Note: the PDK is modified. The flow below ran on ASAP7 with modified .lib files, in which the cells' delays, pin capacitances and power were randomly rescaled. The results are therefore not those of the original ASAP7. The other PDK files (.lef, .gds, wire RC) are unchanged.

$ cat config.mk
export PLATFORM = asap7
export DESIGN_NAME = snake_body_arbiter
export DESIGN_NICKNAME = d
export VERILOG_FILES = /design/src/rtl/snake_body_arbiter.sv
export SDC_FILE = /design/constraint.sdc
export NUM_CORES = 1
export LEC_CHECK = 0
export ABC_AREA = 1
export BC_NLDM_LIB_FILES = /design/modified/asap7sc7p5t_AO_RVT_FF_nldm_211120.lib /design/modified/asap7sc7p5t_INVBUF_RVT_FF_nldm_220122.lib /design/modified/asap7sc7p5t_OA_RVT_FF_nldm_211120.lib /design/modified/asap7sc7p5t_SIMPLE_RVT_FF_nldm_211120.lib /design/modified/asap7sc7p5t_SEQ_RVT_FF_nldm_220123.lib
export BUFFER_PORTS_ARGS = -buffer_cell BUFx2_ASAP7_75t_R
export CAP_MARGIN = 10
export CORE_MARGIN = 1
export CORE_UTILIZATION = 55
export CORNER = BC
export CTS_CLUSTER_DIAMETER = 8
export DETAILED_ROUTE_END_ITERATION = 10
export HOLD_SLACK_MARGIN = 12.0
export PLACE_DENSITY = 0.75
export SLEW_MARGIN = 10
export SYNTH_ARGS = -nofsm -noshare
export SYNTH_HDL_FRONTEND = slang
export SYNTH_SLANG_ARGS = --single-unit
$ cat constraint.sdc
# times in ps, capacitances in fF
create_clock -name i_Clk -period 565 [get_ports i_Clk]
set_input_delay 113 -clock i_Clk [delete_from_list [all_inputs] [get_ports i_Clk]]
set_output_delay 113 -clock i_Clk [all_outputs]
set_load 1 [all_outputs]
$ cat src/rtl/snake_body_arbiter.sv
// Snake body queue: circular {x,y} buffer with a clear sequencer and a
// push > read arbiter. Define SNAKE_BODY_ARB_RR_EN for round-robin VGA/generator reads.
//
//   state | meaning
//   CLEAR | writing the sentinel to entry cc, one entry per cycle, no grants
//   RUN   | serving clear, push and read requests, one grant per cycle

module snake_body_arbiter #(
    parameter int MAX_SIZE = 20,
    parameter int IDX_W    = 5,
    parameter int CLR_X    = 47,
    parameter int CLR_Y    = 63
) (
    input  logic             i_Clk,
    input  logic             i_Rst,
    input  logic             i_Clr_Req,
    output logic             o_Clr_Busy,
    input  logic             i_Push_Req,
    input  logic [5:0]       i_Push_x,
    input  logic [5:0]       i_Push_y,
    output logic             o_Push_Gnt,
    input  logic             i_V_Req,
    input  logic [IDX_W-1:0] i_V_Idx,
    output logic             o_V_Gnt,
    output logic             o_V_Rvalid,
    input  logic             i_G_Req,
    input  logic [IDX_W-1:0] i_G_Idx,
    output logic             o_G_Gnt,
    output logic             o_G_Rvalid,
    output logic [5:0]       o_Rd_x,
    output logic [5:0]       o_Rd_y
);

    localparam int PTR_W = (MAX_SIZE > 1) ? $clog2(MAX_SIZE) : 1;
    localparam int SUM_W = ((PTR_W > IDX_W) ? PTR_W : IDX_W) + 1;
    localparam logic [PTR_W-1:0] LAST     = PTR_W'(MAX_SIZE - 1);
    localparam logic [11:0]      SENTINEL = {6'(CLR_X), 6'(CLR_Y)};

    typedef enum logic {CLEAR, RUN} state_t;

    state_t           r_state, w_state_nxt;
    logic [PTR_W-1:0] r_cc;
    logic [PTR_W-1:0] r_hp;
    logic [PTR_W-1:0] w_hp_dec;
    logic [11:0]      r_mem [MAX_SIZE];
    logic [11:0]      r_rd;
    logic             r_v_rvalid;
    logic             r_g_rvalid;

    logic             w_push_gnt;
    logic             w_v_gnt;
    logic             w_g_gnt;
    logic             w_wr_en;
    logic [PTR_W-1:0] w_wr_addr;
    logic [11:0]      w_wr_data;
    logic [IDX_W-1:0] w_rd_idx;
    logic [SUM_W-1:0] w_sum;
    logic [SUM_W-1:0] w_phys;
    logic [PTR_W-1:0] w_rd_addr;
    logic             w_rd_oob;

`ifdef SNAKE_BODY_ARB_RR_EN
    logic             r_last_g;
`endif

    assign w_hp_dec = (r_hp == '0) ? LAST : r_hp - PTR_W'(1);

    always_comb begin
        w_state_nxt = r_state;
        w_push_gnt  = 1'b0;
        w_v_gnt     = 1'b0;
        w_g_gnt     = 1'b0;
        w_wr_en     = 1'b0;
        w_wr_addr   = r_cc;
        w_wr_data   = SENTINEL;
        if (r_state == CLEAR) begin
            w_wr_en = 1'b1;
            if (r_cc == LAST) begin
                w_state_nxt = RUN;
            end
        end else begin
            if (i_Clr_Req) begin
                w_state_nxt = CLEAR;
            end else if (i_Push_Req) begin
                w_push_gnt = 1'b1;
                w_wr_en    = 1'b1;
                w_wr_addr  = w_hp_dec;
                w_wr_data  = {i_Push_x, i_Push_y};
            end else begin
`ifdef SNAKE_BODY_ARB_RR_EN
                // On contention the requester not served last wins.
                if (i_V_Req && i_G_Req) begin
                    w_v_gnt = r_last_g;
                    w_g_gnt = ~r_last_g;
                end else begin
                    w_v_gnt = i_V_Req;
                    w_g_gnt = i_G_Req;
                end
`else
                w_v_gnt = i_V_Req;
                w_g_gnt = i_G_Req & ~i_V_Req;
`endif
            end
        end
    end

    // Logical index is relative to the head; indices past the depth read the sentinel.
    assign w_rd_idx  = w_g_gnt ? i_G_Idx : i_V_Idx;
    assign w_sum     = SUM_W'(r_hp) + SUM_W'(w_rd_idx);
    assign w_phys    = (w_sum >= SUM_W'(MAX_SIZE)) ? (w_sum - SUM_W'(MAX_SIZE)) : w_sum;
    assign w_rd_addr = w_phys[PTR_W-1:0];
    assign w_rd_oob  = (SUM_W'(w_rd_idx) >= SUM_W'(MAX_SIZE));

    always_ff @(posedge i_Clk or negedge i_Rst) begin
        if (!i_Rst) begin
            r_state <= CLEAR;
            r_cc    <= '0;
            r_hp    <= '0;
        end else begin
            r_state <= w_state_nxt;
            if (r_state == CLEAR) begin
                if (r_cc == LAST) begin
                    r_cc <= '0;
                    r_hp <= '0;
                end else begin
                    r_cc <= r_cc + PTR_W'(1);
                end
            end else begin
                r_cc <= '0;
                if (w_push_gnt) begin
                    r_hp <= w_hp_dec;
                end
            end
        end
    end

    always_ff @(posedge i_Clk) begin
        if (w_wr_en) begin
            r_mem[w_wr_addr] <= w_wr_data;
        end
    end

    always_ff @(posedge i_Clk or negedge i_Rst) begin
        if (!i_Rst) begin
            r_rd       <= '0;
            r_v_rvalid <= 1'b0;
            r_g_rvalid <= 1'b0;
        end else begin
            r_v_rvalid <= w_v_gnt;
            r_g_rvalid <= w_g_gnt;
            if (w_v_gnt || w_g_gnt) begin
                r_rd <= w_rd_oob ? SENTINEL : r_mem[w_rd_addr];
            end
        end
    end

`ifdef SNAKE_BODY_ARB_RR_EN
    always_ff @(posedge i_Clk or negedge i_Rst) begin
        if (!i_Rst) begin
            r_last_g <= 1'b0;
        end else if (w_v_gnt) begin
            r_last_g <= 1'b0;
        end else if (w_g_gnt) begin
            r_last_g <= 1'b1;
        end
    end
`endif

    assign o_Clr_Busy = (r_state == CLEAR);
    assign o_Push_Gnt = w_push_gnt;
    assign o_V_Gnt    = w_v_gnt;
    assign o_G_Gnt    = w_g_gnt;
    assign o_V_Rvalid = r_v_rvalid;
    assign o_G_Rvalid = r_g_rvalid;
    assign o_Rd_x     = r_rd[11:6];
    assign o_Rd_y     = r_rd[5:0];

endmodule

$ cat asap7_excerpts/config.mk
# Some lines of asap7/config.mk
# A value set with ?= is a default, which the design's own settings replace.
export DONT_USE_CELLS          = *x1p*_ASAP7* *xp*_ASAP7*
export DONT_USE_CELLS          += SDF* ICG*
export IO_PLACER_H             ?= M4
export IO_PLACER_V             ?= M5
export PLACE_DENSITY ?= 0.60
export MIN_ROUTING_LAYER       ?= M2
export MIN_CLK_ROUTING_LAYER   ?= M4
export MAX_ROUTING_LAYER       ?= M7
$ cat asap7_excerpts/tech.lef
# Some lines of asap7/lef/asap7_tech_1x_201209.lef
LAYER M1
  TYPE ROUTING ;
  DIRECTION VERTICAL ;
  PITCH 0.036 ;
  WIDTH 0.018 ;
END M1
LAYER M2
  TYPE ROUTING ;
  DIRECTION HORIZONTAL ;
  WIDTH 0.018 ;
  PITCH 0.045 0.036 ;
END M2
LAYER M3
  TYPE ROUTING ;
  DIRECTION VERTICAL ;
  PITCH 0.036 ;
  WIDTH 0.018 ;
END M3
LAYER M4
  TYPE ROUTING ;
  DIRECTION HORIZONTAL ;
  PITCH 0.048 ;
  WIDTH 0.024 ;
END M4
LAYER M5
  TYPE ROUTING ;
  DIRECTION VERTICAL ;
  PITCH 0.048 ;
  WIDTH 0.024 ;
END M5
LAYER M6
  TYPE ROUTING ;
  DIRECTION HORIZONTAL ;
  PITCH 0.064 ;
  WIDTH 0.032 ;
END M6
LAYER M7
  TYPE ROUTING ;
  DIRECTION VERTICAL ;
  PITCH 0.064 ;
  WIDTH 0.032 ;
  TYPE ROUTING ;
  DIRECTION VERTICAL ;
END M7
# Some lines of asap7/lef/asap7sc7p5t_28_R_1x_220121a.lef
SITE asap7sc7p5t
  CLASS CORE ;
  SIZE 0.054 BY 0.270 ;
END asap7sc7p5t
$ cat asap7_excerpts/setRC.tcl
# Some lines of asap7/setRC.tcl
# kohm/um and fF/um, for estimates until the routed wires are extracted.
set_layer_rc -layer M2 -resistance 4.62311E-02 -capacitance 1.84542E-01
set_layer_rc -layer M3 -resistance 3.63251E-02 -capacitance 1.53955E-01
set_layer_rc -layer M4 -resistance 2.03083E-02 -capacitance 1.89434E-01
set_layer_rc -layer M5 -resistance 1.93005E-02 -capacitance 1.71593E-01
set_layer_rc -layer M6 -resistance 1.18619E-02 -capacitance 1.76146E-01
set_layer_rc -layer M7 -resistance 1.25311E-02 -capacitance 1.47030E-01
set_wire_rc -signal -resistance 3.23151E-02 -capacitance 1.73323E-01
set_wire_rc -clock -resistance 5.13971E-02 -capacitance 1.44549E-01
$ cat asap7_excerpts/modified/cells.lib
/* modified .lib (not the original values) */
/* Excerpt of the modified library that the flow read. It holds, for a selection of cell families,
   the type with the most total area after synthesis of run 1. It also covers part of the worst
   setup path after layout of run 1. Delay tables are given for some arcs of that path, cut to the
   rows and columns near its slews and loads. Of an arc's conditions, only those that set its delay
   on the path are kept. Further tables are examples, with their first few index points only. All
   files have the units and conditions of the first. Everything else is left out. */
/* /design/modified/asap7sc7p5t_AO_RVT_FF_nldm_211120.lib (modified) */
library (asap7sc7p5t_AO_RVT_FF_nldm_211120) {
  delay_model : table_lookup;
  capacitive_load_unit (1,ff);
  leakage_power_unit : "1pW";
  time_unit : "1ps";
  voltage_unit : "1V";
  nom_voltage : 0.77;
  lu_table_template (delay_template_7x7_x1) {
    variable_1 : input_net_transition;
    variable_2 : total_output_net_capacitance;
  }
  cell (AO21x1_ASAP7_75t_R) {
    area : 0.08748;
    leakage_power () {
      value : 141.886;
    }
    pin (Y) {
      direction : output;
      function : "(A1 * A2) + (B)";
    }
    pin (A1) {
      direction : input;
      capacitance : 0.81221;
    }
    pin (A2) {
      direction : input;
      capacitance : 0.830767;
    }
    pin (B) {
      direction : input;
      capacitance : 0.831147;
    }
  }
  cell (AO221x1_ASAP7_75t_R) {
    area : 0.1458;
    pin (Y) {
      direction : output;
      function : "(A1 * A2) + (B1 * B2) + (C)";
      timing () {
        related_pin : "B1";
        timing_sense : positive_unate;
        timing_type : combinational;
        when : "(A1 * !A2 * B2 * !C)";
        cell_fall (delay_template_7x7_x1) {
          index_1 ("5, 10, 20");
          index_2 ("0.72, 1.44");
          values ( \
            "20.0799, 22.7886", \
            "21.3843, 24.0917", \
            "24.362, 27.047" \
          );
        }
      }
    }
    pin (A1) {
      direction : input;
      capacitance : 0.686961;
    }
    pin (A2) {
      direction : input;
      capacitance : 0.642178;
    }
    pin (B1) {
      direction : input;
      capacitance : 0.74727;
    }
    pin (B2) {
      direction : input;
      capacitance : 0.704238;
    }
    pin (C) {
      direction : input;
      capacitance : 0.70008;
    }
  }
}
/* /design/modified/asap7sc7p5t_INVBUF_RVT_FF_nldm_220122.lib (modified) */
library (asap7sc7p5t_INVBUF_RVT_FF_nldm_211120) {
  lu_table_template (delay_template_7x7_x1) {
    variable_1 : input_net_transition;
    variable_2 : total_output_net_capacitance;
  }
  cell (BUFx2_ASAP7_75t_R) {
    area : 0.0729;
    leakage_power () {
      value : 112.202;
    }
    pin (Y) {
      direction : output;
      function : "A";
    }
    pin (A) {
      direction : input;
      capacitance : 0.582812;
    }
  }
  cell (BUFx6f_ASAP7_75t_R) {
    area : 0.1458;
    pin (Y) {
      direction : output;
      function : "A";
      timing () {
        related_pin : "A";
        timing_sense : positive_unate;
        timing_type : combinational;
        cell_rise (delay_template_7x7_x1) {
          index_1 ("20, 40, 80");
          index_2 ("5.76, 11.52, 23.04");
          values ( \
            "22.4401, 26.3006, 33.4625", \
            "27.088, 31.0452, 38.2046", \
            "33.1713, 37.2607, 44.4313" \
          );
        }
      }
    }
    pin (A) {
      direction : input;
      capacitance : 1.34649;
    }
  }
  cell (INVx1_ASAP7_75t_R) {
    area : 0.04374;
    leakage_power () {
      value : 47.2935;
    }
    pin (Y) {
      direction : output;
      function : "!A";
      timing () {
        related_pin : "A";
        timing_sense : negative_unate;
        timing_type : combinational;
        cell_rise (delay_template_7x7_x1) {
          index_1 ("40, 80, 160");
          index_2 ("0.72, 1.44, 2.88, 5.76");
          values ( \
            "11.1193, 14.7708, 20.5831, 29.3843", \
            "14.9452, 19.9586, 27.7066, 39.5552", \
            "20.518, 27.1731, 37.4964, 53.6636" \
          );
        }
      }
    }
    pin (A) {
      direction : input;
      capacitance : 0.827296;
    }
  }
}
/* /design/modified/asap7sc7p5t_OA_RVT_FF_nldm_211120.lib (modified) */
library (asap7sc7p5t_OA_RVT_FF_nldm_211120) {
  lu_table_template (delay_template_7x7_x1) {
    variable_1 : input_net_transition;
    variable_2 : total_output_net_capacitance;
  }
  power_lut_template (power_template_7x7_x1) {
    variable_1 : input_transition_time;
    variable_2 : total_output_net_capacitance;
  }
  cell (OA21x2_ASAP7_75t_R) {
    area : 0.10206;
    leakage_power () {
      value : 151.543;
    }
    pin (Y) {
      direction : output;
      function : "(A1 * B) + (A2 * B)";
      internal_power () {
        related_pin : "B";
        when : "(!A1 * A2)";
        rise_power (power_template_7x7_x1) {
          index_1 ("5, 10");
          index_2 ("1.44, 2.88, 5.76");
          values ( \
            "0.236577, 0.247525, 0.259725", \
            "0.230148, 0.24037, 0.253219" \
          );
        }
      }
    }
    pin (A1) {
      direction : input;
      capacitance : 0.599806;
    }
    pin (A2) {
      direction : input;
      capacitance : 0.629035;
    }
    pin (B) {
      direction : input;
      capacitance : 0.617231;
    }
  }
  cell (OAI21x1_ASAP7_75t_R) {
    area : 0.11664;
    pin (Y) {
      direction : output;
      function : "(!A1 * !A2) + (!B)";
      timing () {
        related_pin : "B";
        timing_sense : negative_unate;
        timing_type : combinational;
        when : "(!A1 * A2)";
        cell_fall (delay_template_7x7_x1) {
          index_1 ("10, 20, 40, 80");
          index_2 ("0.72, 1.44, 2.88, 5.76");
          values ( \
            "6.61649, 7.96216, 10.453, 15.4393", \
            "8.21945, 9.97806, 12.9484, 18.0091", \
            "10.2894, 12.5854, 16.4535, 22.7963", \
            "12.9164, 15.7848, 20.9188, 29.1148" \
          );
        }
      }
    }
    pin (A1) {
      direction : input;
      capacitance : 1.20203;
    }
    pin (A2) {
      direction : input;
      capacitance : 1.04655;
    }
    pin (B) {
      direction : input;
      capacitance : 1.33752;
    }
  }
}
/* /design/modified/asap7sc7p5t_SIMPLE_RVT_FF_nldm_211120.lib (modified) */
library (asap7sc7p5t_SIMPLE_RVT_FF_nldm_250407) {
  lu_table_template (delay_template_7x7) {
    variable_1 : input_net_transition;
    variable_2 : total_output_net_capacitance;
  }
  power_lut_template (power_template_7x7) {
    variable_1 : input_transition_time;
    variable_2 : total_output_net_capacitance;
  }
  cell (AND2x2_ASAP7_75t_R) {
    area : 0.08748;
    cell_leakage_power : 113.323;
    leakage_power () {
      value : 113.323;
    }
    pin (Y) {
      direction : output;
      function : "(A * B)";
      timing () {
        related_pin : "A";
        timing_sense : positive_unate;
        timing_type : combinational;
        cell_rise (delay_template_7x7) {
          index_1 ("5, 10");
          index_2 ("1.44, 2.88, 5.76");
          values ( \
            "17.5918, 20.604, 25.8001", \
            "18.766, 21.7753, 26.9646" \
          );
        }
      }
    }
    pin (A) {
      direction : input;
      capacitance : 0.791738;
    }
    pin (B) {
      direction : input;
      capacitance : 0.807815;
    }
  }
  cell (FAx1_ASAP7_75t_R) {
    area : 0.20412;
    cell_leakage_power : 237.051;
    leakage_power () {
      value : 237.051;
    }
    pin (CON) {
      direction : output;
      function : "(!A * !B) + (!A * !CI) + (!B * !CI)";
    }
    pin (SN) {
      direction : output;
      function : "(A * B * !CI) + (A * !B * CI) + (!A * B * CI) + (!A * !B * !CI)";
      timing () {
        related_pin : "CI";
        timing_sense : positive_unate;
        timing_type : combinational;
        when : "(!A * B)";
        cell_fall (delay_template_7x7) {
          index_1 ("5, 10");
          index_2 ("1.44, 2.88, 5.76");
          values ( \
            "35.7386, 53.936, 89.9861", \
            "37.1915, 55.4517, 91.5955" \
          );
        }
      }
    }
    pin (A) {
      direction : input;
      capacitance : 2.3702;
    }
    pin (B) {
      direction : input;
      capacitance : 2.6007;
    }
    pin (CI) {
      direction : input;
      capacitance : 1.9155;
    }
  }
  cell (NAND2x1_ASAP7_75t_R) {
    area : 0.08748;
    cell_leakage_power : 133.632;
    leakage_power () {
      value : 133.632;
    }
    pin (Y) {
      direction : output;
      function : "(!A) + (!B)";
      timing () {
        related_pin : "A";
        timing_sense : negative_unate;
        timing_type : combinational;
        cell_rise (delay_template_7x7) {
          index_1 ("10, 20");
          index_2 ("0.72, 1.44");
          values ( \
            "7.98488, 9.69697", \
            "10.4502, 12.4873" \
          );
        }
      }
      internal_power () {
        related_pin : "B";
        rise_power (power_template_7x7) {
          index_1 ("5, 10, 20");
          index_2 ("0.72, 1.44");
          values ( \
            "0.435107, 0.475712", \
            "0.396843, 0.432072", \
            "0.383316, 0.404391" \
          );
        }
      }
    }
    pin (A) {
      direction : input;
      capacitance : 1.04661;
    }
    pin (B) {
      direction : input;
      capacitance : 1.04813;
    }
  }
  cell (NOR2x1_ASAP7_75t_R) {
    area : 0.08748;
    cell_leakage_power : 56.4237;
    leakage_power () {
      value : 56.4237;
    }
    pin (Y) {
      direction : output;
      function : "(!A * !B)";
      timing () {
        related_pin : "A";
        timing_sense : negative_unate;
        timing_type : combinational;
        cell_rise (delay_template_7x7) {
          index_1 ("5, 10, 20");
          index_2 ("0.72, 1.44, 2.88");
          values ( \
            "7.20765, 9.21438, 13.1393", \
            "8.5023, 10.5731, 14.5176", \
            "10.1702, 12.6392, 17.0222" \
          );
        }
      }
    }
    pin (A) {
      direction : input;
      capacitance : 1.57969;
    }
    pin (B) {
      direction : input;
      capacitance : 1.60108;
    }
  }
  cell (OR4x1_ASAP7_75t_R) {
    area : 0.10206;
    cell_leakage_power : 73.0704;
    leakage_power () {
      value : 73.0704;
    }
    pin (Y) {
      direction : output;
      function : "(A) + (B) + (C) + (D)";
      timing () {
        related_pin : "A";
        timing_sense : positive_unate;
        timing_type : combinational;
        cell_rise (delay_template_7x7) {
          index_1 ("5, 10");
          index_2 ("0.72, 1.44");
          values ( \
            "10.1698, 12.2696", \
            "11.6229, 13.7252" \
          );
        }
      }
    }
    pin (A) {
      direction : input;
      capacitance : 0.945979;
    }
    pin (B) {
      direction : input;
      capacitance : 0.883649;
    }
    pin (C) {
      direction : input;
      capacitance : 0.881761;
    }
    pin (D) {
      direction : input;
      capacitance : 0.907838;
    }
  }
  cell (TIEHIx1_ASAP7_75t_R) {
    area : 0.04374;
    cell_leakage_power : 1.27997;
    leakage_power () {
      value : 1.27997;
    }
    pin (H) {
      direction : output;
      function : "1";
    }
  }
  cell (XOR2x2_ASAP7_75t_R) {
    area : 0.16038;
    cell_leakage_power : 239.734;
    leakage_power () {
      value : 239.734;
    }
    pin (Y) {
      direction : output;
      function : "(A * !B) + (!A * B)";
      timing () {
        related_pin : "A";
        timing_sense : non_unate;
        timing_type : combinational;
        cell_rise (delay_template_7x7) {
          index_1 ("5, 10");
          index_2 ("1.44, 2.88");
          values ( \
            "23.2362, 25.8367", \
            "24.7122, 27.3169" \
          );
        }
      }
    }
    pin (A) {
      direction : input;
      capacitance : 0.995826;
    }
    pin (B) {
      direction : input;
      capacitance : 1.08174;
    }
  }
}
/* /design/modified/asap7sc7p5t_SEQ_RVT_FF_nldm_220123.lib (modified) */
library (asap7sc7p5t_SEQ_RVT_FF_nldm_220123) {
  lu_table_template (delay_template_7x7) {
    variable_1 : input_net_transition;
    variable_2 : total_output_net_capacitance;
  }
  power_lut_template (passive_power_template_7x1) {
    variable_1 : input_transition_time;
  }
  cell (DFFASRHQNx1_ASAP7_75t_R) {
    area : 0.37908;
    pin (QN) {
      direction : output;
      function : "IQN";
      timing () {
        related_pin : "CLK";
        timing_sense : non_unate;
        timing_type : rising_edge;
        cell_fall (delay_template_7x7) {
          index_1 ("10, 20, 40");
          index_2 ("11.52, 23.04");
          values ( \
            "58.7681, 80.9352", \
            "61.01, 83.1728", \
            "64.3339, 86.524" \
          );
        }
      }
    }
    pin (CLK) {
      direction : input;
      capacitance : 0.593719;
    }
    pin (D) {
      direction : input;
      capacitance : 0.735646;
    }
    pin (RESETN) {
      direction : input;
      capacitance : 0.947433;
    }
    pin (SETN) {
      direction : input;
      capacitance : 1.37406;
    }
    ff (IQN,IQNN) {
      clear : "!SETN";
      clocked_on : "CLK";
      next_state : "!D";
      preset : "!RESETN";
    }
  }
  cell (DFFHQNx1_ASAP7_75t_R) {
    area : 0.2916;
    leakage_power () {
      value : 140.149;
    }
    pin (QN) {
      direction : output;
      function : "IQN";
    }
    pin (CLK) {
      direction : input;
      capacitance : 0.615972;
      internal_power () {
        when : "(!D * !QN)";
        fall_power (passive_power_template_7x1) {
          index_1 ("5, 10, 20");
          values ( \
            "1.40148, 1.39017, 1.3801" \
          );
        }
      }
    }
    pin (D) {
      direction : input;
      capacitance : 0.733193;
    }
    ff (IQN,IQNN) {
      clocked_on : "CLK";
      next_state : "!D";
    }
  }
}
# results with the modified .lib
### Word level (Yosys, flattened, before mapping)

Memories as Yosys holds them, arrays and structs flattened.
Index checks and enable logic that the tools add are counted.

* shift-type cells: 0
* divide/modulo/power cells: 0
* multiplexer cells: 30
* $mul: 0
* bitwise gates (word level): 3
* eq/ne operators: 2
* reductions and logical operators: 4
* add/sub/neg operators: 4
* order comparisons: 2

Operators with widths (number)
* 2-to-1 mux 5 bit: 11
* 2-to-1 mux 12 bit: 4
* 2-to-1 mux 1 bit: 15
* adder 5 x 5 -> 6 bit: 1
* >= comparator 6 x 5 -> 1 bit, second input constant: 1
* adder 5 x 1 -> 5 bit, second input constant: 1
* equality test 5 bit, second input constant: 1
* >= comparator 5 bit, second input constant: 1
* logical NOT 5 bit: 1
* subtractor 5 x 1 -> 5 bit, second input constant: 1
* subtractor 5 bit, second input constant: 1
* != test 2 bit, second input constant: 1
* NOT 1 bit: 2
* AND reduction 2 bit: 1
* nonzero test 2 bit: 1
* AND 1 bit: 1
* logical OR 1 bit: 1

* bits of input ports: 28
* output and inout bits: 18
* bits in writable memories: 240
* bits in read-only memories: 0
* bits in latches: 0
* memories: 1
* word-level logic and storage cells: 52
* register bits: 25

Memory list
* r_mem: words 20, width 12, read ports 1, clocked after Yosys merged registers in 0, write ports 1, RTL line 45 `logic [11:0] r_mem [MAX_SIZE];`

### Longest topological paths before layout

Gate-level depths: netlist of run 1.
An unclocked memory read counts as a cell.

* depth after elaboration: 11
* mapped depth: 22
* gate-level depth less buffers: 22

### Worst setup path before layout of run 1

OpenSTA, ideal clock, no wires.

* path type: input -> register
* start: input i_Clr_Req
* end: register r_rd[1]
* arrival time: 478.0 ps
* setup time: 12.1 ps
* data required time: 552.9 ps
* cell stages on the path: 22
* slack: 74.8 ps
* path buffers: 2
* path through: BUFx3 -> INVx1 -> NAND3x1 -> OAI21x1 -> OAI21x1 -> NAND2x1 -> INVx1 -> FAx1 -> INVx1 -> AO221x1 -> OA21x2 -> FAx1 -> INVx1 -> OAI21x1 -> NAND3x1 -> BUFx5 -> NAND3x1 -> NAND2x1 -> NAND2x1 -> NAND2x1 -> NAND2x1 -> AOI21x1

* longest elaborated chain between the ends: 8
* elaborated cells between the ends (all ways): 13
* classes of those cells: add/sub: 2; order compare: 2; mux: 7; reduce/logical: 1; memory: 1

Ends and longest elaborated chain
* from (decl): RTL line 16 `input logic i_Clr_Req,`
* 2-to-1 mux 1 bit: RTL line 82 `if (i_Clr_Req) begin`
* 2-to-1 mux 1 bit: RTL line 76 `if (r_state == CLEAR) begin`
* 2-to-1 mux 5 bit: RTL line 108 `assign w_rd_idx = w_g_gnt ? i_G_Idx : i_V_Idx;`
* adder 5 x 5 -> 6 bit: RTL line 109 `assign w_sum = SUM_W'(r_hp) + SUM_W'(w_rd_idx);`
* subtractor 5 bit or >= comparator 6 x 5 -> 1 bit (tied branches): RTL line 110 `assign w_phys = (w_sum >= SUM_W'(MAX_SIZE)) ? (w_sum - SUM_W'(MAX_SIZE)) : w_sum;`
* 2-to-1 mux 5 bit: RTL line 110
* memory read (20 x 12 bit)
* 2-to-1 mux 12 bit: RTL line 152 `r_rd <= w_rd_oob ? SENTINEL : r_mem[w_rd_addr];`
* to (signal assigned): RTL line 152
* to (decl): RTL line 46 `logic [11:0] r_rd;`

Parallel ways exist; a longest one is shown, timed or not.
A chain may end at the register's enable or synchronous reset.

### Final worst setup path of run 1

* start: register r_state
* end: register r_rd[4]

* longest elaborated chain between the ends: 7
* elaborated cells between the ends (all ways): 11
* classes of those cells: add/sub: 2; order compare: 2; mux: 5; reduce/logical: 1; memory: 1

Ends and longest elaborated chain
* from (decl): RTL line 41 `state_t r_state, w_state_nxt;`
* from (signal assigned): RTL line 120 `r_state <= w_state_nxt;`
* 2-to-1 mux 1 bit: RTL line 76
* 2-to-1 mux 5 bit: RTL line 108
* adder 5 x 5 -> 6 bit: RTL line 109
* subtractor 5 bit or >= comparator 6 x 5 -> 1 bit (tied branches): RTL line 110
* 2-to-1 mux 5 bit: RTL line 110
* memory read (20 x 12 bit)
* 2-to-1 mux 12 bit: RTL line 152

Parallel ways exist; a longest one is shown, timed or not.

### The excerpt's cells in the synthesized netlist of run 1

Instances and area
* DFFHQNx1: number 240, area of all instances 69.984 um2
* NAND2x1: number 385, area of all instances 33.680 um2
* OA21x2: number 269, area of all instances 27.454 um2
* AO21x1: number 137, area of all instances 11.985 um2
* DFFASRHQNx1: number 25, area of all instances 9.477 um2
* OAI21x1: number 61, area of all instances 7.115 um2
* BUFx2: number 85, area of all instances 6.196 um2
* AND2x2: number 66, area of all instances 5.774 um2
* INVx1: number 97, area of all instances 4.243 um2
* OR4x1: number 18, area of all instances 1.837 um2
* NOR2x1: number 20, area of all instances 1.750 um2
* XOR2x2: number 5, area of all instances 0.802 um2
* FAx1: number 2, area of all instances 0.408 um2
* AO221x1: number 1, area of all instances 0.146 um2
* TIEHIx1: number 1, area of all instances 0.044 um2
* other types (22): number 164, area of all instances 20.645 um2
* all cells: number 1576, area of all instances 201.539 um2

### Worst setup path after layout of run 1, arc by arc

With extracted wires. A load is pins plus wire; the timer also models wire resistance, so a delay can differ from the table's value at that load.

* path type: register -> register
* clock arrival at the launching flip-flop: 97.3 ps

Arcs
* DFFASRHQNx1: pins CLK to QN, transitions rise to fall, wire delay to the input 0.0 ps, slew at the input 17.3 ps, fanout 10, load 12.36 fF, arc delay 60.7 ps
* INVx1: pins A to Y, transitions fall to rise, wire delay to the input 2.3 ps, slew at the input 60.8 ps, fanout 3, load 3.89 fF, arc delay 27.8 ps
* NAND3x1: pins A to Y, transitions rise to fall, wire delay to the input 0.4 ps, slew at the input 36.4 ps, fanout 6, load 6.38 fF, arc delay 21.3 ps
* OAI21x1: pins A2 to Y, transitions fall to rise, wire delay to the input 0.4 ps, slew at the input 32.5 ps, fanout 1, load 1.53 fF, arc delay 12.7 ps
* OAI21x1: pins B to Y, transitions rise to fall, wire delay to the input 0.2 ps, slew at the input 15.7 ps, fanout 2, load 2.01 fF, arc delay 10.2 ps
* NAND2x1: pins B to Y, transitions fall to rise, wire delay to the input 0.1 ps, slew at the input 14.4 ps, fanout 3, load 4.39 fF, arc delay 16.2 ps
* INVx1: pins A to Y, transitions rise to fall, wire delay to the input 0.5 ps, slew at the input 28.2 ps, fanout 1, load 2.15 fF, arc delay 13.1 ps
* FAx1: pins CI to CON, transitions fall to rise, wire delay to the input 0.2 ps, slew at the input 16.9 ps, fanout 2, load 2.92 fF, arc delay 29.0 ps
* INVx1: pins A to Y, transitions rise to fall, wire delay to the input 0.3 ps, slew at the input 49.9 ps, fanout 1, load 0.88 fF, arc delay 10.3 ps
* AO221x1: pins B1 to Y, transitions fall to fall, wire delay to the input 0.1 ps, slew at the input 13.4 ps, fanout 1, load 0.67 fF, arc delay 22.2 ps
* OA21x2: pins B to Y, transitions fall to fall, wire delay to the input 0.0 ps, slew at the input 9.2 ps, fanout 1, load 2.10 fF, arc delay 12.5 ps
* FAx1: pins CI to SN, transitions fall to fall, wire delay to the input 0.2 ps, slew at the input 9.0 ps, fanout 4, load 4.27 fF, arc delay 72.0 ps
* INVx1: pins A to Y, transitions fall to rise, wire delay to the input 0.2 ps, slew at the input 87.9 ps, fanout 1, load 1.40 fF, arc delay 20.4 ps
* OAI21x1: pins B to Y, transitions rise to fall, wire delay to the input 0.1 ps, slew at the input 24.9 ps, fanout 2, load 3.20 fF, arc delay 14.3 ps
* NAND3x1: pins A to Y, transitions fall to rise, wire delay to the input 0.2 ps, slew at the input 18.8 ps, fanout 8, load 11.13 fF, arc delay 33.1 ps
* BUFx6f: pins A to Y, transitions rise to rise, wire delay to the input 1.3 ps, slew at the input 69.0 ps, fanout 11, load 16.63 fF, arc delay 37.9 ps
* NAND3x1: pins A to Y, transitions rise to fall, wire delay to the input 2.3 ps, slew at the input 30.3 ps, fanout 1, load 1.16 fF, arc delay 8.6 ps
* NAND2x1: pins B to Y, transitions fall to rise, wire delay to the input 0.1 ps, slew at the input 12.3 ps, fanout 1, load 1.23 fF, arc delay 8.4 ps
* NAND2x1: pins B to Y, transitions rise to fall, wire delay to the input 0.2 ps, slew at the input 12.0 ps, fanout 1, load 1.03 fF, arc delay 6.2 ps
* NAND2x1: pins A to Y, transitions fall to rise, wire delay to the input 0.0 ps, slew at the input 10.6 ps, fanout 1, load 1.26 fF, arc delay 9.4 ps
* NAND2x1: pins B to Y, transitions rise to fall, wire delay to the input 0.2 ps, slew at the input 11.2 ps, fanout 1, load 1.49 fF, arc delay 7.1 ps
* AOI21x1: pins A2 to Y, transitions fall to rise, wire delay to the input 0.1 ps, slew at the input 17.3 ps, fanout 1, load 0.95 fF, arc delay 11.4 ps

* arrival time: 571.3 ps
* data required time: 647.9 ps
* slack: 76.5 ps

# results with the modified .lib
==> metrics.txt, run 1 <==
result of the run=completed; critical-path cell with the highest stage delay=FAx1_ASAP7_75t_R; PostCTS Resize Cnt=0; portion of the post-synthesis area used by sequential elements=0.394; worst clock skew=7.84 ps; number of buffers inserted by hold repair at cts=0; RSZ-0062 raised after global routing=no; classification of the worst-slack hold path=input pin to flip-flop; main flop type after synthesis=DFFHQNx1_ASAP7_75t_R; average detailed-routed wire length per instance=2.30 um; core area=361 um2; Final HPWL DP=2540 um; final-stage net count=1,605; Worst EP required=approximately 650 ps; RD Place Congestion=slightly below 0.6; routed wire length=3990 um; DRC violation count after routing=0; largest net degree at the start of global routing=74; maximum clock frequency=2050 MHz; die area=between 400 and 500 um2; number of hold violations in the final report=0; CTS H-Tree Depth=2; Max-Slew Margin vs Limit=0.468; number of unique standard cell types used by synthesis=37; most frequently used cell type in the post-synthesis netlist=NAND2x1_ASAP7_75t_R; DR vias=13,100; Iter 0 DRT Violations=around 170; type of the worst setup path=flip-flop to flip-flop; die width=around 21 um; number of buffers added on ports=45; routed wire length on M4=359 um; Max FO, Critical Path=11; M2 WL=1710 um; core occupancy in the finished layout=0.580; antenna-violating nets left=0; Yosys top cell area share=0.347; total number of yosys warnings=1; Max Cap Viol=0; Antenna Diode Count=0; num rows=70; clock tree from TritonCTS=built; Worst-Margin Slew=170 ps; commonest cells in the netlist=385 x NAND2x1_ASAP7_75t_R, 269 x OA21x2_ASAP7_75t_R, 240 x DFFHQNx1_ASAP7_75t_R, 137 x AO21x1_ASAP7_75t_R, 97 x INVx1_ASAP7_75t_R; Layout area overhead=4.04%; worst vdd ir=6.12 mV; CTS sink count=265; Via density=7.57; Chip Height=21.1 um; total grt overflow=0; number of instances in the synthesized netlist=1,576; M3 routed wirelength=1850 um; setup total negative slack=0 ps; startpoint types=flip-flop; Tmin final=488 ps; TritonCTS Buffers=35; total standard cell area after synthesis=202 um2; CTS Root Buffer Type=BUFx4_ASAP7_75t_R; overall global routing resource usage=0.107; cell types occupying the most area after synthesis=DFFHQNx1_ASAP7_75t_R 35%, NAND2x1_ASAP7_75t_R 17%, OA21x2_ASAP7_75t_R 14%, AO21x1_ASAP7_75t_R 5.9%, DFFASRHQNx1_ASAP7_75t_R 4.7%; mean post-synth cell area=0.128 um2; Pleak=roughly 190 nW; Crit path max-delay family=simple AND/OR/NAND/NOR gates; length of the first detailed-routing pass in iterations=4; buffers from clock root to sink, at most=3; cell breakdown of the critical path=INVx1 > NAND3x1 > OAI21x1 > OAI21x1 > NAND2x1 > INVx1 > FAx1 > INVx1 > AO221x1 > OA21x2 > FAx1 > INVx1 > OAI21x1 > NAND3x1 > BUFx6f > NAND3x1 > NAND2x1 > NAND2x1 > NAND2x1 > NAND2x1 > AOI21x1; starting utilization of the core area=0.558; Power per Cell Area=23,200 nW/um2; overall power consumption=4.87 mW; category of the worst setup path capture point=flip-flop; arrival time of data at the critical path endpoint=571 ps; Most common cell on crit path=NAND2x1_ASAP7_75t_R; clock insertion delay at the later pin of the skew report=98 ps; via count of the first global-routing pass=11,400; number of buffers and inverters on the critical path=5; final critical-path share of the clock period=0.865; number of primary I/O pins=46; Hold Slack=roughly 33 ps; Final WS setup=between 70 and 80 ps; post-synthesis register bit count=265; final number of max-transition violations=0; wire length of the first global-routing pass=6200 um; Synth area leader=DFFHQNx1_ASAP7_75t_R; final setup vio count=0; Clk pin slew, worst setup/hold paths=17 ps; share of layout cells above drive strength 1=0.310; share of synthesized flip-flops with an asynchronous set or reset=0.0943; pre-CTS setup slack=24.3 ps; longest individual stage delay on the worst path=72 ps; total setup buffers inserted after CTS=0
## cell families (layout without fill, tap and decap cells)
group / count (synthesis) / count (layout) / synth area share
AO/OA/AOI/OAI: 530 / 530 / 0.272
XOR/XNOR: 6 / 6 / 0.00485
adder cells (fa/ha/maj): 2 / 2 / 0.00203
buffers and inverters: 238 / 234 / 0.0804
flip-flops: 265 / 265 / 0.394
other: 1 / 25 / 0.000217
AND/OR/NAND/NOR: 534 / 534 / 0.246
## report_power, final
group	internal (mW)	switching [mW]	leakage, nW	total, mW
Sequential	1.64	0.0744	30.9	1.71
Clock	0.687	0.284	9.50	0.971
Combinational	1.06	1.13	147	2.19
## placed cells by master (no fill, tap or decap), types with 5 or more instances in the layout
master / instances
INVx1_ASAP7_75t_R: 95
BUFx4_ASAP7_75t_R: 14
BUFx8_ASAP7_75t_R: 32
BUFx6f_ASAP7_75t_R: 14
AOI21x1_ASAP7_75t_R: 24
NAND2x1_ASAP7_75t_R: 384
XOR2x2_ASAP7_75t_R: 5
INVx2_ASAP7_75t_R: 15
OAI22x1_ASAP7_75t_R: 33
DFFHQNx1_ASAP7_75t_R: 240
NAND3x1_ASAP7_75t_R: 27
BUFx3_ASAP7_75t_R: 12
NAND2x2_ASAP7_75t_R: 6
AND2x2_ASAP7_75t_R: 66
OAI21x1_ASAP7_75t_R: 61
OR4x1_ASAP7_75t_R: 18
OA21x2_ASAP7_75t_R: 269
BUFx2_ASAP7_75t_R: 47
DFFASRHQNx1_ASAP7_75t_R: 25
TIEHIx1_ASAP7_75t_R: 25
AO21x1_ASAP7_75t_R: 137
NOR2x1_ASAP7_75t_R: 20
## layout make-up
class | instances | area [um2]
Fill cell | 1837 | 152
Multi-Input combinational cell | 1072 | 106
Sequential cell | 265 | 79.5
Clock buffer | 58 | 8.66
Inverter | 114 | 5.39
Timing Repair Buffer | 62 | 5.12
Tap cell | 140 | 4.08
Tie cell | 25 | 1.09
## metal layers
layer,track usage,share of wire,vias to the layer above
M2,0.276,0.43,7320
M6,0,0,0
M1,-,-,5117
M7,0,0,-
M4,0.0221,0.090,56
M3,0.207,0.46,651
M5,0.0187,0.018,0
## through the flow
step           cell area, um2  cells
2_1_floorplan             203   1600
3_3_place_gp              201   1678
3_5_place_dp              201   1678
4_1_cts                   210   1736
5_1_grt                   210   1736
6_report                  210   1736
## state kept, by name, summed over array words and instances (netlist names)
| signal | flops |
|---|---|
| r_cc | 5 |
| o_G_Rvalid | 1 |
| r_mem | 240 |
| r_hp | 5 |
| r_rd | 12 |
| r_state | 1 |
| o_V_Rvalid | 1 |
## worst reg2reg max path, stage delays in order (launching register included)
cell and delay [ps]:
DFFASRHQNx1_ASAP7_75t_R 61, INVx1_ASAP7_75t_R 30, NAND3x1_ASAP7_75t_R 22, OAI21x1_ASAP7_75t_R 13, OAI21x1_ASAP7_75t_R 10, NAND2x1_ASAP7_75t_R 16
INVx1_ASAP7_75t_R 14, FAx1_ASAP7_75t_R 29, INVx1_ASAP7_75t_R 11, AO221x1_ASAP7_75t_R 22, OA21x2_ASAP7_75t_R 13, FAx1_ASAP7_75t_R 72
INVx1_ASAP7_75t_R 21, OAI21x1_ASAP7_75t_R 14, NAND3x1_ASAP7_75t_R 33, BUFx6f_ASAP7_75t_R 39, NAND3x1_ASAP7_75t_R 11, NAND2x1_ASAP7_75t_R 8
NAND2x1_ASAP7_75t_R 6, NAND2x1_ASAP7_75t_R 9, NAND2x1_ASAP7_75t_R 7, AOI21x1_ASAP7_75t_R 12
## path summary, 6_finish.rpt
path                              from     endpoint  slack (ps)  depth (start not counted)
max                            r_state      r_rd[4]          77                         21
min                          i_Clr_Req      r_state          33                          2
max reg2reg                    r_state      r_rd[4]          77                         21
min reg2reg                r_mem[6][8]  r_mem[6][8]          36                          2
max in group asynchronous        i_Rst      r_cc[0]         490                          1
min in group asynchronous        i_Rst   o_V_Rvalid          50                          1
Note: power is estimated with default switching activity, not from simulation.
==> inputs of run 2 (changes only) <==
REMOVE_ABC_BUFFERS = 1   (was unset)
# results with the modified .lib
==> run 2 against run 1 <==
Net effect: clock skew barely moved; largest cell class unchanged; utilization is 0.16 points higher; global-route usage is 0.062 points higher; flip-flop and latch count did not move; fmax about the same; sequential share of layout area is 0.11 points lower; worst setup slack lost 0.27 ps; worst hold slack improved by 3.1 ps; total power is 1.2% higher.
==> metrics.txt, run 2 (synthesis gave the netlist of run 1 again) <==
Worst-Margin Slew=241 ps (+70.4 ps); die width=21.1 um (unchanged); max reg flops=240 (unchanged); category of the worst setup path capture point=flip-flop; DRC violation count after routing=0 (unchanged); starting utilization of the core area=0.558 (unchanged); leading cell types in the layout, fill and taps excluded=384 x NAND2x1_ASAP7_75t_R, 269 x OA21x2_ASAP7_75t_R, 240 x DFFHQNx1_ASAP7_75t_R, 137 x AO21x1_ASAP7_75t_R, 95 x INVx1_ASAP7_75t_R; worst-case register-to-register setup slack=76 ps (about the same); number of buffers added on ports=45 (unchanged); registers with the most flip-flops=r_mem x240, r_rd x12; buffers from clock root to sink, at most=3 (unchanged); Max-Slew Margin vs Limit=0.248 (-0.220); die area=447 um2 (unchanged); maximum clock frequency=2050 MHz (about the same); Hold Slack=36.0 ps (+3.11 ps); worst clock skew=7.85 ps (+0.00419 ps); result of the run=completed; crit path to=r_rd[4]; M2 WL=1670 um (-2.4%); total setup buffers inserted after CTS=0 (unchanged); Layout area overhead=4.33%; M3 routed wirelength=1920 um (+4.0%); final-stage net count=1,606 (+0.062%); Final HPWL DP=2580 um (+1.4%); pre-CTS setup slack=10.4 ps (-13.9 ps); Worst EP required=655 ps (+7 ps); arrival time of data at the critical path endpoint=579 ps (+7 ps); Power per Cell Area=23,500 nW/um2 (+0.94%); Final WS setup=76.3 ps (-0.267 ps); Antenna Diode Count=0 (unchanged); final number of max-transition violations=0 (unchanged); share of layout cells above drive strength 1=0.313 (+0.00258); Tmin final=489 ps (+0.267 ps); via count of the first global-routing pass=11,700 (+2.5%); Clk pin slew, worst setup/hold paths=16 ps (about the same); type of the worst setup path=flip-flop to flip-flop; antenna-violating nets left=0 (unchanged); startpoint types=flip-flop; worst vdd ir=9.57 mV (+56%); Iter 0 DRT Violations=225 (+30%); FF-to-FF End=r_rd[4]; routed wire length=4040 um (+1.2%); number of hold violations in the final report=0 (unchanged); overall power consumption=4.93 mW (+1.2%); RD Place Congestion=0.575 (-2.6%); Via density=7.55 (-0.23%); clock insertion delay at the later pin of the skew report=99 ps (about the same); RSZ-0062 raised after global routing=no; Chip Height=21.1 um (unchanged); TritonCTS Buffers=35 (unchanged); routed wire length on M4=370 um (+3.1%); Top reg by flops=r_mem; CTS Root Buffer Type=BUFx4_ASAP7_75t_R; Crit Reg-Reg Startpoint=r_state; CTS H-Tree Depth=2 (unchanged); Pleak=188 nW (+0.31%); final setup vio count=0 (unchanged); final critical-path share of the clock period=0.865 (about the same); total grt overflow=0 (unchanged); depth of the worst register-to-register path=19 (-9.5%); num rows=70 (unchanged); DR vias=13,200 (+0.11%); largest net degree at the start of global routing=72 (-2.7%); number of buffers inserted by hold repair at cts=0 (unchanged); core area=361 um2 (unchanged); wire length of the first global-routing pass=6270 um (+1.2%); classification of the worst-slack hold path=flip-flop to flip-flop; length of the first detailed-routing pass in iterations=3 (-1); clock tree from TritonCTS=built; CTS sink count=265 (unchanged); average detailed-routed wire length per instance=2.32 um (+0.85%); number of primary I/O pins=46 (unchanged); Max FO, Critical Path=13 (+2); launching instance or port of the critical path=r_state; overall global routing resource usage=0.108 (+0.000617); number of fillers in the final layout=1,851 (+0.76%); most common library cell in the layout ignoring fill and taps=NAND2x1_ASAP7_75t_R; Max Cap Viol=0 (unchanged); PostCTS Resize Cnt=0 (unchanged)
run 2: layer usage:
layer  share of wire  vias to the layer above  global-route usage
M3              0.48                      706               0.215
M6           0.00049                        0                   0
M4             0.092                       77              0.0208
M7                 0                        -                   0
M5             0.019                        2              0.0188
M1                 -                     5124                   -
M2              0.41                     7250               0.271
run 2: per-stage QoR:
step           setup TNS (ps)  utilization  cells  instance area [um2]
2_1_floorplan           -9046            -   1476                  192
3_3_place_gp                0        0.556   1679                  201
3_5_place_dp                0        0.556   1679                  201
4_1_cts                     0        0.582   1742                  210
5_1_grt                     0        0.582   1742                  210
6_report                    0        0.582   1742                  210
run 2: final cells by class:
cell class,instances,area (um2),share of cell area
multi-input cells,1072,106,0.504
flip-flops and latches,265,79.5,0.378
clock buffers,60,9.03,0.0429
inverters,114,5.39,0.0257
repair buffers,63,5.15,0.0245
well taps,140,4.08,0.0194
tie cells,25,1.09,0.00520
clock inverters,3,0.190,0.000901
run 2: worst max-delay path, stage by stage, from the launching register on:
cell,delay (ps)
DFFASRHQNx1_ASAP7_75t_R,59
INVx1_ASAP7_75t_R,26
NAND3x1_ASAP7_75t_R,21
OAI21x1_ASAP7_75t_R,12
OAI21x1_ASAP7_75t_R,10
NAND2x1_ASAP7_75t_R,16
INVx1_ASAP7_75t_R,12
FAx1_ASAP7_75t_R,28
INVx1_ASAP7_75t_R,10
AO221x1_ASAP7_75t_R,22
OA21x2_ASAP7_75t_R,13
FAx1_ASAP7_75t_R,73
AO21x2_ASAP7_75t_R,65
BUFx6f_ASAP7_75t_R,42
NAND3x1_ASAP7_75t_R,16
NAND2x1_ASAP7_75t_R,7
NAND2x1_ASAP7_75t_R,8
NAND2x1_ASAP7_75t_R,8
NAND2x1_ASAP7_75t_R,9
AOI21x1_ASAP7_75t_R,9
run 2: how the worst min path moves through the flow:
stage / endpoint / cells past startpoint / from
detailed placement: r_mem[4][9] / 2 / r_mem[4][9]
global route: r_mem[12][10] / 2 / r_mem[12][10]
CTS: r_mem[4][9] / 2 / r_mem[4][9]
floorplan: r_mem[12][10] / 2 / r_mem[12][10]
global placement: r_mem[6][8] / 2 / r_mem[6][8]
finish: r_mem[4][7] / 2 / r_mem[4][7]
run 2: power breakdown:
group	internal (mW)	total, mW	leakage (nW)	switching [mW]
sequential	1.64	1.71	30.9	0.0730
clock	0.724	1.02	10.1	0.292
combinational	1.07	2.21	147	1.14
total	3.43	4.93	188	1.50
==> inputs of run 3 (changes only) <==
GPL_TIMING_DRIVEN = 0   (was unset)
HOLD_SLACK_MARGIN = unset   (was 12.0)
# results with the modified .lib
==> run 3 against run 2 <==
Net effect: critical path depth is 4 higher; count of clock-buffer cells in the layout shrank 2; sequential share of layout area shrank 0.30 points; fmax fell by 10%; non-clock buffer count grew 6; routed wire length shrank 2.3%; total power increased by 1.5%; worst hold slack about the same; die area is the same; largest power group unchanged; sequential power hardly changed; clock power shrank 4%.
==> metrics.txt, run 3 (synthesis gave the netlist of run 1 again) <==
result of the run=completed; worst clock skew=7.34 ps (-0.510 ps); final critical-path share of the clock period=0.965 (+0.0999); number of cells in the finished layout apart from fillers=1,747 (+0.29%); total grt overflow=0 (unchanged); Tmin final=545 ps (+56.4 ps); overall global routing resource usage=0.105 (-0.00281); Top reg by flops=r_mem; Crit Reg-Reg Startpoint=r_state; routed wire length=3950 um (-2.3%); number of primary I/O pins=46 (unchanged); final number of max-transition violations=0 (unchanged); DP Cell Count=1,679 (unchanged); number of buffers and inverters on the critical path=9 (+5); num rows=70 (unchanged); Worst-Margin Slew=173 ps (-67.3 ps); worst vdd ir=7.34 mV (-23%); most common library cell in the layout ignoring fill and taps=NAND2x1_ASAP7_75t_R; classification of the worst-slack hold path=flip-flop to flip-flop; number of hold violations in the final report=0 (unchanged); CTS H-Tree Depth=2 (unchanged); leading cell types in the layout, fill and taps excluded=384 x NAND2x1_ASAP7_75t_R, 269 x OA21x2_ASAP7_75t_R, 240 x DFFHQNx1_ASAP7_75t_R, 137 x AO21x1_ASAP7_75t_R, 95 x INVx1_ASAP7_75t_R; DR vias=13,300 (+0.98%); final-stage net count=1,612 (+0.37%); Chip Height=21.1 um (unchanged); Clk pin slew, worst setup/hold paths=16 ps (about the same); Iter 0 DRT Violations=238 (+5.8%); CTS Root Buffer Type=BUFx4_ASAP7_75t_R; startpoint types=input pin; Max FO, Critical Path=23 (+10); DRC violation count after routing=0 (unchanged); category of the worst setup path capture point=flip-flop; beginning of the worst hold path=r_mem[6][8]; number of buffers added on ports=45 (unchanged); TritonCTS Buffers=35 (unchanged); buffers from clock root to sink, at most=3 (unchanged); arrival time of data at the critical path endpoint=632 ps (+53 ps); length of the first detailed-routing pass in iterations=3 (unchanged); clock insertion delay at the later pin of the skew report=98 ps (about the same); worst-case register-to-register setup slack=41 ps (-35 ps); maximum clock frequency=1830 MHz (-10%); RSZ-0062 raised after global routing=no; Via density=7.61 (+0.69%); depth of the worst register-to-register path=19 (unchanged); Max-Slew Margin vs Limit=0.458 (+0.210); Antenna Diode Count=0 (unchanged); CTS sink count=265 (unchanged); largest net degree at the start of global routing=62 (-14%); share of layout cells above drive strength 1=0.315 (+0.00276); RD Place Congestion=0.568 (-1.2%); endpoint with the worst hold slack=r_mem[6][8]; FF-to-FF End=r_rd[5]; registers with the most flip-flops=r_mem x240, r_rd x12; max reg flops=240 (unchanged); core area=361 um2 (unchanged); type of the worst setup path=input pin to flip-flop; wire length of the first global-routing pass=6140 um (-2.1%); Layout area overhead=5.17%; worst hold path cell count=2 (unchanged); clock tree from TritonCTS=built; setup total negative slack=0 ps (unchanged); Power per Cell Area=23,600 nW/um2 (+0.69%); Max Cap Viol=0 (unchanged); Most common cell on crit path=NAND2x1_ASAP7_75t_R; final setup vio count=0 (unchanged); die width=21.1 um (unchanged); starting utilization of the core area=0.558 (unchanged); Worst EP required=651 ps (-4 ps); Final HPWL DP=2460 um (-4.7%); Critical Path Stages=23 (+4); Pleak=190 nW (+1.3%); Crit path max-delay family=buffers and inverters; critical-path cell with the highest stage delay=FAx1_ASAP7_75t_R; die area=447 um2 (unchanged); via count of the first global-routing pass=11,700 (-0.25%); longest individual stage delay on the worst path=53 ps (-20 ps); antenna-violating nets left=0 (unchanged); average detailed-routed wire length per instance=2.26 um (-2.6%); cell breakdown of the critical path=BUFx2 > INVx1 > NAND3x1 > OAI21x1 > OAI21x1 > NAND2x1 > INVx1 > FAx1 > BUFx3 > BUFx4f > BUFx3 > INVx2 > BUFx16f > BUFx16f > OA21x2 > OAI21x1 > AND2x2 > NAND3x1 > NAND2x1 > NAND2x1 > NAND2x1 > NAND2x1 > AOI21x1
[run 3: cell types whose count changed in the layout (fill, tap and decap cells not counted)]
cell                 delta
BUFx12_ASAP7_75t_R      +1
NAND3x1_ASAP7_75t_R     -1
BUFx6f_ASAP7_75t_R      -8
BUFx3_ASAP7_75t_R       +3
INVx4_ASAP7_75t_R       +1
BUFx5_ASAP7_75t_R       -1
INVx3_ASAP7_75t_R       -1
INVx2_ASAP7_75t_R       +1
BUFx4f_ASAP7_75t_R      +3
BUFx16f_ASAP7_75t_R     +6
NAND3x2_ASAP7_75t_R     +1
[run 3: area by class of cell]
type / count / area [um2]
clock buffer: 58 / 8.65
timing repair buffer: 69 / 7.01
fill: 1838 / 149
inverter: 114 / 5.41
multi-input combinational: 1072 / 106
sequential: 265 / 79.5
tap: 140 / 4.08
clock inverter: 4 / 0.248
tie: 25 / 1.09
[run 3: metal layers]
layer  track usage  routed length (um)
M5          0.0159                  61
M4          0.0182                 379
M2           0.274                1680
M7               0                   0
M3           0.204                1830
M6               0                   0
[run 3: power breakdown]
group          switching (mW)  internal (mW)
Sequential             0.0705           1.64
Clock                   0.291          0.693
Combinational            1.16           1.15
Total                    1.53           3.48
[run 3: worst max-delay path by stage]
stage,endpoint,slack [ps],from
2_1_floorplan,r_rd[0],-754,i_Push_Req
6_report,r_rd[8],20,i_Push_Req
3_5_place_dp,r_rd[8],-97,i_Push_Req
4_1_cts,r_rd[10],3,r_state
3_3_place_gp,r_rd[8],-1388,i_Push_Req
5_1_grt,r_rd[8],7,i_Push_Req
[run 3: tightest hold or removal path, cell delays in order (launching register included)]
cell,delay (ps)
DFFHQNx1_ASAP7_75t_R,31
NAND2x1_ASAP7_75t_R,5
OA21x2_ASAP7_75t_R,9
[run 3: repair_timing]
| action | CTS | global route |
|---|---|---|
| setup buffers | 1 | 4 |
| gates resized for setup | 0 | 1 |
| endpoints found under the setup margin | 12 | 12 |
| hold buffers | 0 | 0 |
| pin swaps | 1 | 0 |
[run 3: metrics by stage]
stage | util | area, um2 | worst slack [ps] | hold slack [ps] | power, mW
2_1_floorplan | - | 192 | -754 | 34.8 | 3.98
3_3_place_gp | 0.551 | 199 | -1388 | 35.5 | 4.39
3_5_place_dp | 0.560 | 202 | -97.2 | 35.5 | 4.03
4_1_cts | 0.585 | 211 | 2.72 | 36.0 | 4.98
5_1_grt | 0.587 | 212 | 6.91 | 36.7 | 5.11
6_report | 0.587 | 212 | 19.8 | 35.9 | 5.01
